==> src/rtl/scan_target_router.sv <==
// Routes single scan read/write requests to one of NUM_TGT targets selected by address MSBs.
// Optional WAIT timeout is compiled in with `define SCAN_ROUTER_TIMEOUT_EN.
module scan_target_router #(
  parameter int unsigned ADDR_W  = 16,
  parameter int unsigned DATA_W  = 32,
  parameter int unsigned NUM_TGT = 4,
  parameter int unsigned SEL_W   = 3,
  parameter int unsigned TO_CYC  = 64
) (
  input  logic                      clk,
  input  logic                      rst_n,
  input  logic                      scan_ren,
  input  logic                      scan_wen,
  input  logic [ADDR_W-1:0]         scan_addr,
  input  logic [DATA_W-1:0]         scan_wdata,
  output logic [DATA_W-1:0]         scan_rdata,
  output logic                      scan_ready,
  output logic                      scan_err,
  output logic                      busy,
  output logic [NUM_TGT-1:0]        tgt_ren,
  output logic [NUM_TGT-1:0]        tgt_wen,
  output logic [ADDR_W-SEL_W-1:0]   tgt_addr,
  output logic [DATA_W-1:0]         tgt_wdata,
  input  logic [NUM_TGT*DATA_W-1:0] tgt_rdata,
  input  logic [NUM_TGT-1:0]        tgt_ready
);

  localparam int unsigned LocW = ADDR_W - SEL_W;

  typedef enum logic [1:0] {StIdle, StWait, StResp} state_e;

  state_e              state_q;
  logic [LocW-1:0]     addr_q;
  logic [DATA_W-1:0]   wdata_q;
  logic [DATA_W-1:0]   rdata_q;
  logic                err_q;
  logic                ready_q;
  logic [NUM_TGT-1:0]  ren_q;
  logic [NUM_TGT-1:0]  wen_q;

  logic [SEL_W-1:0]    req_sel;
  logic                req;
  logic                req_bad;
  logic [NUM_TGT-1:0]  req_oh;
  logic                hit;
  logic [DATA_W-1:0]   hit_rdata;
  logic                timeout;

  assign req_sel = scan_addr[ADDR_W-1 -: SEL_W];
  assign req     = scan_ren | scan_wen;
  assign req_bad = (scan_ren & scan_wen) | (32'(req_sel) >= NUM_TGT);

  always_comb begin
    req_oh = '0;
    for (int i = 0; i < NUM_TGT; i++) begin
      req_oh[i] = (32'(req_sel) == i);
    end
  end

  // The active strobe doubles as the latched one-hot target index.
  assign hit = |(tgt_ready & (ren_q | wen_q));

  always_comb begin
    hit_rdata = '0;
    for (int i = 0; i < NUM_TGT; i++) begin
      if (ren_q[i] && tgt_ready[i]) begin
        hit_rdata = tgt_rdata[i*DATA_W +: DATA_W];
      end
    end
  end

`ifdef SCAN_ROUTER_TIMEOUT_EN
  localparam int unsigned CntW = $clog2(TO_CYC);

  logic [CntW-1:0] cnt_q;

  // Counter sits at zero outside WAIT, so it is already clear on WAIT entry.
  always_ff @(posedge clk or negedge rst_n) begin
    if (!rst_n) begin
      cnt_q <= '0;
    end else if (state_q == StWait) begin
      cnt_q <= cnt_q + 1'b1;
    end else begin
      cnt_q <= '0;
    end
  end

  assign timeout = (state_q == StWait) && (cnt_q == CntW'(TO_CYC - 1));
`else
  assign timeout = 1'b0;
`endif

  always_ff @(posedge clk or negedge rst_n) begin
    if (!rst_n) begin
      state_q <= StIdle;
      addr_q  <= '0;
      wdata_q <= '0;
      rdata_q <= '0;
      err_q   <= 1'b0;
      ready_q <= 1'b0;
      ren_q   <= '0;
      wen_q   <= '0;
    end else begin
      ready_q <= 1'b0;
      unique case (state_q)
        StIdle: begin
          if (req) begin
            addr_q  <= scan_addr[LocW-1:0];
            wdata_q <= scan_wen ? scan_wdata : '0;
            if (req_bad) begin
              state_q <= StResp;
              ready_q <= 1'b1;
              err_q   <= 1'b1;
              rdata_q <= '0;
            end else begin
              state_q <= StWait;
              ren_q   <= scan_ren ? req_oh : '0;
              wen_q   <= scan_wen ? req_oh : '0;
            end
          end
        end
        StWait: begin
          // Ready in the same cycle as the timeout takes priority.
          if (hit) begin
            state_q <= StResp;
            ready_q <= 1'b1;
            err_q   <= 1'b0;
            rdata_q <= hit_rdata;
            ren_q   <= '0;
            wen_q   <= '0;
          end else if (timeout) begin
            state_q <= StResp;
            ready_q <= 1'b1;
            err_q   <= 1'b1;
            rdata_q <= '0;
            ren_q   <= '0;
            wen_q   <= '0;
          end
        end
        StResp: begin
          state_q <= StIdle;
        end
        default: begin
          state_q <= StIdle;
        end
      endcase
    end
  end

  assign scan_rdata = rdata_q;
  assign scan_err   = err_q;
  assign scan_ready = ready_q;
  assign busy       = (state_q != StIdle);
  assign tgt_ren    = ren_q;
  assign tgt_wen    = wen_q;
  assign tgt_addr   = addr_q;
  assign tgt_wdata  = wdata_q;

endmodule

==> config.mk <==
export PLATFORM = ihp-sg13g2
export DESIGN_NAME = scan_target_router
export DESIGN_NICKNAME = d
export VERILOG_FILES = /design/src/rtl/scan_target_router.sv
export SDC_FILE = /design/constraint.sdc
export NUM_CORES = 1
export LEC_CHECK = 0
export BUFFER_PORTS_ARGS = -buffer_cell sg13g2_buf_4
export CORE_MARGIN = 22
export CORE_UTILIZATION = 44
export CTS_CLUSTER_SIZE = 5
export DETAILED_ROUTE_END_ITERATION = 7
export GPL_TIMING_DRIVEN = 0
export PLACE_DENSITY = 0.79
export SLEW_MARGIN = 20
export SYNTH_ARGS = -nofsm -noshare
export SYNTH_HDL_FRONTEND = slang
export SYNTH_SLANG_ARGS = --single-unit
==> constraint.sdc <==
create_clock -name clk -period 0.95 [get_ports clk]
set_input_delay 0.1425 -clock clk [delete_from_list [all_inputs] [get_ports clk]]
set_output_delay 0.1425 -clock clk [all_outputs]
set_load 0.05 [all_outputs]
### After elaboration in Yosys (flattened, before gate mapping)

Index checks and enable logic that the tools add are counted.

* bits in registers: 89
* input bits: 184
* output and inout bits: 88
* logic and storage cells: 65

* magnitude comparators: 1
* eq/ne operators: 8
* muxes and demuxes: 30
* bitwise operators: 5
* reductions and logical operators: 13

Operators with widths (number)
* $mux 32: 8
* $pmux 32 s2: 1
* $mux 4: 7
* $pmux 4 s2: 2
* $ne 2x2->1 const B: 4
* $reduce_and 4->1: 2
* $eq 3x2->1 const B: 2
* $mux 1: 6
* $mux 2: 3
* $and 4x4->4: 1
* $logic_and 1x1->1: 4
* $or 4x4->4: 1
* $pmux 1 s2: 2
* $pmux 2 s2: 1
* $reduce_and 2->1: 2
* $reduce_bool 2->1: 2
* $reduce_or 4->1: 1
* $eq 3x1->1 const B: 1
* $ge 3x3->1 const B: 1
* $logic_not 3->1: 1
* $eq 2x1->1 const B: 1
* $logic_not 2->1: 1
* $or 1x1->1: 2
* $and 1x1->1: 1

### Logic depth before layout (Yosys ltp)

Gate-level depths: netlist (run 1).

* depth in word-level cells: 7
* mapped depth: 7
* depth with buffers taken out: 4

### Worst setup path after synthesis (run 1)

OpenSTA, ideal clock, no wires.

* kind: reg-to-reg
* from: reg ren_q[2] (netlist: tgt_ren[2])
* to: reg ren_q[1] (netlist: tgt_ren[1])
* setup time: 0.120 ns
* arrival: 1.021 ns
* data required time: 0.830 ns
* slack: -0.191 ns
* cell stages (with the launch flop): 8
* path buffers: 3
* clock period less this slack: 1.141 ns
* cell sequence: dfrbpq_1 > buf_8 > o21ai_1 > and4_1 > buf_8 > a21o_2 > buf_8 > a21o_1

* cells in the longest elaborated chain, start to end: 5

RTL lines
* start: declaration: RTL line 38 `logic [NUM_TGT-1:0] ren_q;`
* start signal: assignment: RTL line 117 `ren_q <= scan_ren ? req_oh : '0;`
* $or 4x4->4: RTL line 61 `assign hit = |(tgt_ready & (ren_q | wen_q));`
* $and 4x4->4: RTL line 61
* $reduce_or 4->1: RTL line 61
* $ne 2x2->1 (no source line)
* $reduce_and 4->1 (no source line)

Every way passes these cells.
A chain may end at the register's enable or synchronous reset.

### Worst setup path in the final report (run 1)

* from: reg state_q[1]
* to: reg wdata_q[23] (netlist: tgt_wdata[23])

* cells in the longest elaborated chain, start to end: 2

RTL lines
* start: declaration: RTL line 32 `state_e state_q;`
* start signal: assignment: RTL line 95 `state_q <= StIdle;`
* start signal: assignment: RTL line 111 `state_q <= StResp;`
* start signal: assignment: RTL line 116 `state_q <= StWait;`
* $logic_not 2->1: RTL line 105 `unique case (state_q)`
* $reduce_and 2->1 (no source line)
* end signal: assignment: RTL line 109 `wdata_q <= scan_wen ? scan_wdata : '0;`
* end: declaration: RTL line 34 `logic [DATA_W-1:0] wdata_q;`

Every way passes these cells.

==> metrics.md, run 1 <==
| Metric | Value |
|---|---|
| Initial Utilization | between 40% and 50% |
| Port buffer count | between 200 and 300 |
| Finished Layout Cells | ~950 |
| RSZ-0062 raised after global routing | yes |
| GRT Total Usage | a little over an eighth |
| Area after DPL | 0.0136 mm² |
| Placed insts | 878 |
| Vias in the first global route | approximately 6300 |
| Synth-to-layout area growth | 79.1% |
| Initial antenna violation count | 0 |
| CP most frequent cell | buf_16 |
| Ranking of synthesized cells by area | dfrbpq_1, a221oi_1, o21ai_1 |
| Period utilisation layout | 121% |
| Reg2reg end | tgt_wdata[23] |
| Worst path cell trace | buf_2, nor2_2, nand2b_1, buf_8, buf_16, buf_16, buf_16, a22oi_1, inv_1 |
| Final #Nets | 1116 |
| Filler cells | approximately 670 |
| Via density | about 7 |
| Layout Cell Area excl Fill | 0.0164 mm² |
| FF-to-FF path depth | 9 |
| Clk root buf | buf_8 |
| Mapped Cells | ~550 |
| Setup WS post-layout | -0.196 ns |
| Die footprint | 0.0354 mm² |
| Most frequent cell after synthesis | dfrbpq_1 |
| Mapped cell area | slightly above 0.009 mm² |
| Metal4 Wirelength | between 3 and 4 mm |
| Crit path from | state_q[1] |
| Crit end category | flip-flop |
| Final worst path period need | 1.15 ns |
| CTS tree | built |
| # setup viols final | 90 |
| Total grt overflow | 0 |
| Hold WS | roughly 0.033 ns |
| Primary FF master, synth | dfrbpq_1 |
| Worst min-delay path category | input port to flip-flop |
| Antenna-violating nets left | 0 |
| Share of the synthesized area in the top cell type | between 40 and 50% |
| Outcome | finished, violations left |
| Vias | 6600 |
| Worst Skew | roughly 0.014 ns |
| CTS Buf Count | 17 |
| R2r setup slk | -0.20 ns |
| Avg Synthesized Cell Area | 16.8 µm² |
| Fmax | 0.872 GHz |
| Failing checks | max-fanout violations, negative setup slack |
| Seq cells post-synth | between 80 and 90 |
| Static Leakage | about 460 nW |
| Commonest cells in the netlist | dfrbpq_1, o21ai_1, inv_1 |
| Worst vdd ir | ~22000 µV |
| CP max stage delay | around 0.2 ns |
| Core area | roughly 0.020 mm² |
| CTS sink cnt | 89 |
| Io pins | 272 |
| Die X | around 190 µm |
| Post-layout util | a little over 80% |
| CP startpoint kind | flip-flop |
| Slew headroom | a little under 90% |
| Metal2 wire length | approximately 20 mm |
| Metal3 WL post-DR | between 15 and 20 mm |
| Critical path class | flip-flop to flip-flop |
| Worst-path fanout max | 8 |
| Tap cells | 0 |
| Fraction of layout cells with a size suffix above 1 | 43.7% |
| PwrDens | between 1500 and 2000 mW/mm² |
| 1st-pass router iterations | 5 |
| Slew @ Worst Pin | around 0.30 ns |
| Tot Pwr | between 20 and 30 mW |
| Die height | about 190 µm |
| Worst r2r src | state_q[1] |
| Unique masters post-synth | 30 |
| Max-fanout violation count | 1 |
| Clock Latency Late Sink | 0.30 ns |
| RD Place Congestion | 0.638 |
| Worst path slowest cell | dfrbpq_2 |
| Post-DP HPWL | about 27 mm |
| Setup TNS | -11.61 ns |
| Post-synth top area cell | dfrbpq_1 |
| Final max-slew violation count | 0 |
| Maximum clock path buffer count | 2 |
| Largest net degree at the start of global routing | 17 |
| Post-Route WL | about 39 mm |
| MaxCap Viol Count | 0 |
| Post-DR wirelength/cell | between 40 and 50 µm |
| H-tree lvl count | 4 |
| Yosys warnings | 1 |
| Post-synthesis sequential area ratio | a little under half |
| Worst Path Arrival | around 1.3 ns |
| Num rows | 37 |
| Initial DRC Count | ~530 |
| Critical Path RT | 1.12 ns |
| DRC Markers | 0 |
| First-pass GRT wire length | about 52 mm |
| Post-Synthesis Net Count | 729 |
| Ant. Diodes | 0 |
| Clk pin slew, worst setup/hold paths | 0.03 ns |
| Place WS | -0.567 ns |
| Endpoints failing hold | 0 |
| Critical Path End | tgt_wdata[23] |
==> state kept, by name, summed over array words and instances (netlist names) <==
| name | count |
|---|---|
| scan_rdata | 32 |
| tgt_wdata | 32 |
| tgt_addr | 13 |
| tgt_ren | 4 |
| tgt_wen | 4 |
| state_q | 2 |
| scan_err | 1 |
| scan_ready | 1 |
==> metal layers <==
layer	GRT usage (%)	part of all wire (%)	vias up
Metal1	-	-	2885
Metal2	34.3	50	3280
Metal3	19.9	41	431
Metal4	0.992	8.7	4
Metal5	0	0.13	-
==> critical path: cells and delay by family, from the launching register on <==
kind / cells / cell delay, ns
flip-flops: 1 / 0.20
AO/OA/AOI/OAI: 1 / 0.14
AND/OR/NAND/NOR: 2 / 0.20
buffers and inverters: 6 / 0.47
==> final cells by class <==
type	instances	area, µm²	area share, %
buffer	57	1290	7.86
timing repair buffer	373	5840	35.6
multi-input combinational	325	3670	22.4
clock buffer	25	807	4.93
inverter	69	377	2.30
sequential	89	4370	26.7
clock inverter	7	38.1	0.233
==> cell usage in the layout, fill, tap and decap left out <==
cell type,instances
a21o_2,1
inv_2,1
buf_16,48
a21oi_1,4
a21o_1,9
nand2b_1,2
nand2_1,2
nand2_2,2
buf_8,45
or2_1,1
buf_4,278
mux2_1,13
nand3b_1,32
and2_1,2
nand4_1,1
dfrbpq_1,83
and3_1,1
nand3_1,66
a22oi_1,33
a221oi_1,66
nor2b_2,1
nor3_1,5
nor2_2,1
and4_1,1
nor4_1,2
a21oi_2,1
nor2_1,4
and2_2,2
buf_2,27
buf_1,57
dfrbpq_2,6
xor2_1,1
inv_1,75
o21ai_1,72
==> report_power, final <==
part           total (mW)  switching, mW  internal [mW]
Sequential           8.24          0.848           7.39
Combinational        13.0           6.64           6.37
Clock                3.98           1.35           2.64
==> what timing repair did <==
item,CTS,global route
gates resized for setup,165,42
hold buffers,0,0
endpoints found under the setup margin,104,99
pin swaps,77,29
setup buffers,27,14
==> worst min path at each step <==
stage	from	end	cells past startpoint
after detailed placement	scan_err	scan_err	2
final	scan_addr[3]	tgt_addr[3]	2
after global routing	scan_addr[3]	tgt_addr[3]	2
after global placement	scan_err	scan_err	2
after CTS	scan_wdata[10]	tgt_wdata[10]	3
after floorplan	rst_n	scan_err	0
==> kinds of logic (layout without fill, tap and decap cells) <==
logic type / count (synthesis) / count (layout) / synth area share [%]
buffers and inverters: 131 / 531 / 12.3
AOI/OAI and AO/OA: 186 / 186 / 23.5
DFF: 89 / 89 / 47.7
and+or+nand+nor: 125 / 125 / 13.8
xor gates and xnor gates: 1 / 1 / 0.159
muxes: 13 / 13 / 2.58
Note: power is estimated with default switching activity, not from simulation.
==> run 2: changes to the inputs <==
--- a/config.mk
+++ b/config.mk
@@ -6,12 +6,14 @@
 export NUM_CORES = 1
 export LEC_CHECK = 0
 export BUFFER_PORTS_ARGS = -buffer_cell sg13g2_buf_4
+export CELL_PAD_IN_SITES_DETAIL_PLACEMENT = 1
+export CELL_PAD_IN_SITES_GLOBAL_PLACEMENT = 2
 export CORE_MARGIN = 22
-export CORE_UTILIZATION = 44
+export CORE_UTILIZATION = 29
 export CTS_CLUSTER_SIZE = 5
 export DETAILED_ROUTE_END_ITERATION = 7
 export GPL_TIMING_DRIVEN = 0
-export PLACE_DENSITY = 0.79
+export PLACE_DENSITY_LB_ADDON = 0.1
 export SLEW_MARGIN = 20
 export SYNTH_ARGS = -nofsm -noshare
 export SYNTH_HDL_FRONTEND = slang
==> constraint.sdc (replaced) <==
create_clock -name clk -period 1.2 [get_ports clk]
set_input_delay 0.18 -clock clk [delete_from_list [all_inputs] [get_ports clk]]
set_output_delay 0.18 -clock clk [all_outputs]
set_load 0.05 [all_outputs]
==> metrics.md, run 2 (synthesized netlist as in run 1, its figures left out) <==
| Metric | Value |
|---|---|
| Outcome | finished, violations left |
| Failing checks | max-fanout violations |
| Worst-path fanout max | 8 (unchanged) |
| CTS Buf Count | 17 (unchanged) |
| Initial Utilization | 29.7% (-16 points) |
| Num rows | 46 (+24%) |
| CP startpoint kind | flip-flop |
| Final #Nets | 1086 (-2.7%) |
| Post-DR wirelength/cell | 38.5 µm (-7.2%) |
| Vias | 5608 (-15%) |
| DRC Markers | 0 (unchanged) |
| H-tree lvl count | 4 (unchanged) |
| Critical path class | flip-flop to flip-flop |
| MaxCap Viol Count | 0 (unchanged) |
| CTS sink cnt | 89 (unchanged) |
| Crit path from | tgt_ren[1] |
| Worst Skew | 0.00767 ns (-0.00620 ns) |
| RSZ-0062 raised after global routing | yes |
| Reg2reg end | scan_rdata[10] |
| Die height | 222 µm (+18%) |
| CP max stage delay | 0.20 ns (about the same) |
| Final max-slew violation count | 0 (unchanged) |
| Clock Latency Late Sink | 0.31 ns (about the same) |
| Maximum clock path buffer count | 2 (unchanged) |
| RD Place Congestion | 0.596 (-6.5%) |
| Synth-to-layout area growth | 62.7% |
| Fmax | 0.880 GHz (+0.90%) |
| Initial antenna violation count | 0 (unchanged) |
| Layout Cell Area excl Fill | 0.0149 mm² (-9.2%) |
| Io pins | 272 (unchanged) |
| Tap cells | 0 (unchanged) |
| GRT Total Usage | 9.47% (-3.9 points) |
| CTS tree | built |
| Area after DPL | 0.0135 mm² (-0.63%) |
| Worst r2r src | tgt_ren[1] |
| Die X | 222 µm (+18%) |
| Largest net degree at the start of global routing | 17 (unchanged) |
| Total grt overflow | 0 (unchanged) |
| Worst path cell trace | nand2_2, buf_1, buf_2, nand3_1, a221oi_1, nand3b_1 |
| Place WS | -0.426 ns (+0.141 ns) |
| Post-DP HPWL | 28.9 mm (+8.6%) |
| Slew headroom | 89.3% (+1.1 points) |
| Fraction of layout cells with a size suffix above 1 | 42.8% (-0.93 points) |
| R2r setup slk | 0.06 ns (+0.26 ns) |
| First-pass GRT wire length | 50.3 mm (-3.7%) |
| Via density | 6.18 (-11%) |
| Worst Path Arrival | 1.32 ns (about the same) |
| 1st-pass router iterations | 4 (-1) |
| FF-to-FF path depth | 6 (-3) |
| Endpoints failing hold | 0 (unchanged) |
| Worst path slowest cell | dfrbpq_2 |
| Tot Pwr | 17.5 mW (-31%) |
| Critical Path RT | 1.39 ns (+0.27 ns) |
| Clk root buf | buf_8 |
| PwrDens | 1180 mW/mm² (-24%) |
| Clk pin slew, worst setup/hold paths | 0.03 ns (about the same) |
| Crit end category | flip-flop |
| Commonest non-fill, non-tap cell in the layout | buf_4 |
| Initial DRC Count | 323 (-39%) |
| Critical Path End | scan_rdata[10] |
| Max-fanout violation count | 1 (unchanged) |
| # setup viols final | 0 (-100%) |
| Hold WS | 0.0568 ns (+0.0238 ns) |
| Static Leakage | 1070 nW (+130%) |
| Antenna-violating nets left | 0 (unchanged) |
| Vias in the first global route | 6274 (-0.11%) |
| Final worst path period need | 1.14 ns (-0.0102 ns) |
| Worst min-delay path category | input port to flip-flop |
| Slew @ Worst Pin | 0.269 ns (-0.0263 ns) |
| Die footprint | 0.0491 mm² (+39%) |
| Core area | 0.0308 mm² (+53%) |
| Setup WS post-layout | 0.0639 ns (+0.260 ns) |
| Worst vdd ir | 16900 µV (-23%) |
| Ant. Diodes | 0 (unchanged) |
| Period utilisation layout | 94.7% (-26 points) |
| Most frequent cells in the layout | buf_4, dfrbpq_1, inv_1 |
| Port buffer count | 268 (unchanged) |
| Post-Route WL | 34.9 mm (-11%) |
run 2: metal layers:
metal   global-route usage [%]  wire length [µm]  up-vias
Metal2                    23.0             17700     2699
Metal4                   0.273               694        2
Metal1                       -                 -     2809
Metal5                       0                54        -
Metal3                    15.5             16500       98
run 2: stage by stage:
step | TNS [ns] | std cells | util (%)
after floorplan | 0 | 545 | -
after global routing | -0.00238 | 907 | 48.3
after detailed placement | -21.95 | 878 | 43.9
after global placement | 0 | 813 | 42.3
after CTS | 0 | 902 | 47.2
final | 0 | 907 | 48.3
run 2: cell type report:
class,instances,area (µm²)
Fill cell,2050,15900
Timing Repair Buffer,340,4830
Sequential cell,89,4370
Multi-Input combinational cell,325,3670
Buffer,60,860
Clock buffer,17,749
Inverter,69,376
Clock inverter,7,38.1
run 2: how the worst min path moves through the flow:
stage	start	end	cells after the start
2_1_floorplan	rst_n	scan_err	0
3_3_place_gp	scan_err	scan_err	2
3_5_place_dp	scan_err	scan_err	2
4_1_cts	scan_wdata[13]	tgt_wdata[13]	3
5_1_grt	scan_wdata[13]	tgt_wdata[13]	3
6_report	scan_wdata[24]	tgt_wdata[24]	3
run 2: timing repair:
item / CTS / global route
resized for setup: 61 / 55
pin swaps: 4 / 18
setup endpoints to repair: 76 / 61
setup buffers: 1 / 6
hold buffers: 0 / 0
run 2: where the power goes:
part / switching (mW) / internal (mW)
clock network: 0.966 / 2.01
registers: 0.572 / 5.85
logic: 4.64 / 3.47
run 2: worst max-delay path, delay by kind of cell, from the launching register on:
| family | cells | cell delay [ns] |
|---|---|---|
| compound gates | 1 | 0.18 |
| buf+inv | 2 | 0.29 |
| flops | 1 | 0.20 |
| simple gates | 3 | 0.33 |
==> run 3: changes to the inputs <==
--- a/config.mk
+++ b/config.mk
@@ -6,14 +6,12 @@
 export NUM_CORES = 1
 export LEC_CHECK = 0
 export BUFFER_PORTS_ARGS = -buffer_cell sg13g2_buf_4
-export CELL_PAD_IN_SITES_DETAIL_PLACEMENT = 1
-export CELL_PAD_IN_SITES_GLOBAL_PLACEMENT = 2
 export CORE_MARGIN = 22
-export CORE_UTILIZATION = 29
+export CORE_UTILIZATION = 52
 export CTS_CLUSTER_SIZE = 5
 export DETAILED_ROUTE_END_ITERATION = 7
 export GPL_TIMING_DRIVEN = 0
-export PLACE_DENSITY_LB_ADDON = 0.1
+export PLACE_DENSITY = 0.88
 export SLEW_MARGIN = 20
 export SYNTH_ARGS = -nofsm -noshare
 export SYNTH_HDL_FRONTEND = slang
==> constraint.sdc (replaced) <==
create_clock -name clk -period 1.4 [get_ports clk]
set_input_delay 0.21 -clock clk [delete_from_list [all_inputs] [get_ports clk]]
set_output_delay 0.21 -clock clk [all_outputs]
set_load 0.05 [all_outputs]
==> metrics.md, run 3 (synthesized netlist as in run 1, its figures left out) <==
| Metric | Value |
|---|---|
| # setup viols final | 0 (unchanged) |
| CP most frequent cell | a221oi_1 |
| Die X | 177 µm (-20%) |
| Endpoints failing hold | 0 (unchanged) |
| Failing checks | max-fanout violations |
| Io pins | 272 (unchanged) |
| Initial antenna violation count | 0 (unchanged) |
| Total grt overflow | 0 (unchanged) |
| Die footprint | 0.0312 mm² (-36%) |
| Core area | 0.0170 mm² (-45%) |
| Period utilisation layout | 96.7% (+2.0 points) |
| Via density | 6.74 (+8.9%) |
| Slew headroom | 88.9% (-0.40 points) |
| Worst min-delay path category | input port to flip-flop |
| Crit end category | flip-flop |
| Slew @ Worst Pin | 0.279 ns (+0.0101 ns) |
| Clk root buf | buf_4 |
| Maximum clock path buffer count | 2 (unchanged) |
| Most frequent cells in the layout | buf_4, dfrbpq_1, inv_1 |
| Filler cells | 616 (-70%) |
| Vias | 6076 (+8.3%) |
| Area after DPL | 0.0135 mm² (unchanged) |
| Clk pin slew, worst setup/hold paths | 0.04 ns (about the same) |
| PwrDens | 970 mW/mm² (-18%) |
| Tap cells | 0 (unchanged) |
| CP max stage delay | 0.25 ns (+0.05 ns) |
| Worst path cell trace | and2_1, buf_2, buf_4, buf_1, a221oi_1, a221oi_1, nand3b_1 |
| GRT Total Usage | 13.7% (+4.2 points) |
| First-pass GRT wire length | 47.3 mm (-6.0%) |
| RSZ-0062 raised after global routing | yes |
| Cell family with most CP delay | buffers and inverters |
| Clock Latency Late Sink | 0.33 ns (+0.02 ns) |
| CP Buf/Inv Count | 3 (+1) |
| Initial DRC Count | 555 (+72%) |
| MaxCap Viol Count | 0 (unchanged) |
| Worst vdd ir | 14900 µV (-12%) |
| 1st-pass router iterations | 4 (unchanged) |
| Port buffer count | 268 (unchanged) |
| Die height | 177 µm (-20%) |
| Fmax | 0.739 GHz (-16%) |
| Post-CTS Hold Buffers | 0 (unchanged) |
| Fraction of layout cells with a size suffix above 1 | 38.8% (-4.0 points) |
| DRC Markers | 0 (unchanged) |
| Ant. Diodes | 0 (unchanged) |
| Num rows | 34 (-26%) |
| H-tree lvl count | 4 (unchanged) |
| Layout Cell Area excl Fill | 0.0140 mm² (-6.1%) |
| Post-DP HPWL | 27.4 mm (-5.3%) |
| Final #Nets | 1081 (-0.46%) |
| Critical Path RT | 1.61 ns (+0.22 ns) |
| CTS tree | built |
| Worst-path fanout max | 8 (unchanged) |
| Critical path class | flip-flop to flip-flop |
| Post-DR wirelength/cell | 36.3 µm (-5.7%) |
| Worst path slowest cell | dfrbpq_1 |
| Antenna-violating nets left | 0 (unchanged) |
| Max-fanout violation count | 1 (unchanged) |
| Static Leakage | 341 nW (-68%) |
| Tot Pwr | 13.6 mW (-23%) |
| RD Place Congestion | 0.597 (about the same) |
| Largest net degree at the start of global routing | 17 (unchanged) |
| CP startpoint kind | flip-flop |
| Commonest non-fill, non-tap cell in the layout | buf_4 |
| Finished Layout Cells | 902 (-0.55%) |
| Post-Route WL | 32.7 mm (-6.2%) |
| Outcome | finished, violations left |
| Setup repair bufs after CTS | 0 (-1) |
| Worst Path Arrival | 1.56 ns (+0.24 ns) |
| Worst Skew | 0.00392 ns (-0.00375 ns) |
| Vias in the first global route | 6022 (-4.0%) |
| Placed insts | 878 (unchanged) |
| Final worst path period need | 1.35 ns (+0.217 ns) |
| CTS sink cnt | 89 (unchanged) |
| Initial Utilization | 53.7% (+24 points) |
| Final max-slew violation count | 0 (unchanged) |
| Synth-to-layout area growth | 52.8% |
| CTS Buf Count | 17 (unchanged) |
[run 3: cell count changes in the layout (fill, tap and decap cells not counted), sizes merged]
cell,delta
buf,-5
[run 3: area by class of cell]
type	count	area, µm²	share of cell area [%]
clock buffers	17	392	2.80
inverters	69	376	2.69
multi-input cells	325	3660	26.2
plain buffers	62	749	5.36
clock inverters	7	38.1	0.273
repair buffers	333	4400	31.5
flip-flops and latches	89	4360	31.2
[run 3: worst reg2reg max path, stage delays in order (launching register included)]
cell and delay, ns:
dfrbpq_1 0.25, and2_1 0.12, buf_2 0.11, buf_4 0.12, buf_1 0.17, a221oi_1 0.13
a221oi_1 0.21, nand3b_1 0.12
[run 3: timing repair]
item | CTS | global route
gates resized for setup | 8 | 7
pin swaps | 0 | 1
endpoints found under the setup margin | 32 | 35
[run 3: final timing paths]
check                              startpoint        endpoint  slack, ns  depth (start not counted)
worst max-delay path               tgt_ren[1]  scan_rdata[21]       0.05                          7
worst min-delay path            scan_wdata[6]    tgt_wdata[6]       0.05                          3
worst max register to register     tgt_ren[1]  scan_rdata[21]       0.05                          7
worst min register to register    tgt_addr[6]     tgt_addr[6]       0.32                          1
max in group asynchronous               rst_n   tgt_wdata[25]       0.32                          5
min in group asynchronous               rst_n  scan_rdata[14]       0.43                          3
[run 3: metal layers]
metal | part of all wire [%] | wire length, µm | GRT usage (%)
Metal2 | 52 | 17100 | 36.3
Metal3 | 41 | 13400 | 19.4
Metal4 | 6.6 | 2180 | 1.37
Metal5 | 0.20 | 64 | 0
[run 3: where the power goes]
group,total (mW),internal [mW],switching [mW]
clock,1.56,0.877,0.686
combinational,6.49,2.54,3.94
sequential,5.50,5.00,0.504
[run 3: through the flow]
step                util (%)  setup WS, ns  setup TNS (ns)  hold WS (ns)
floorplan                  -         0.259               0         0.307
global placement        76.6         0.263               0         0.302
detailed placement      79.3        -0.136           -3.24         0.311
CTS                     82.0       0.00149               0        0.0351
global route            82.1       -0.0188         -0.0188        0.0312
finish                  82.1        0.0465               0        0.0502
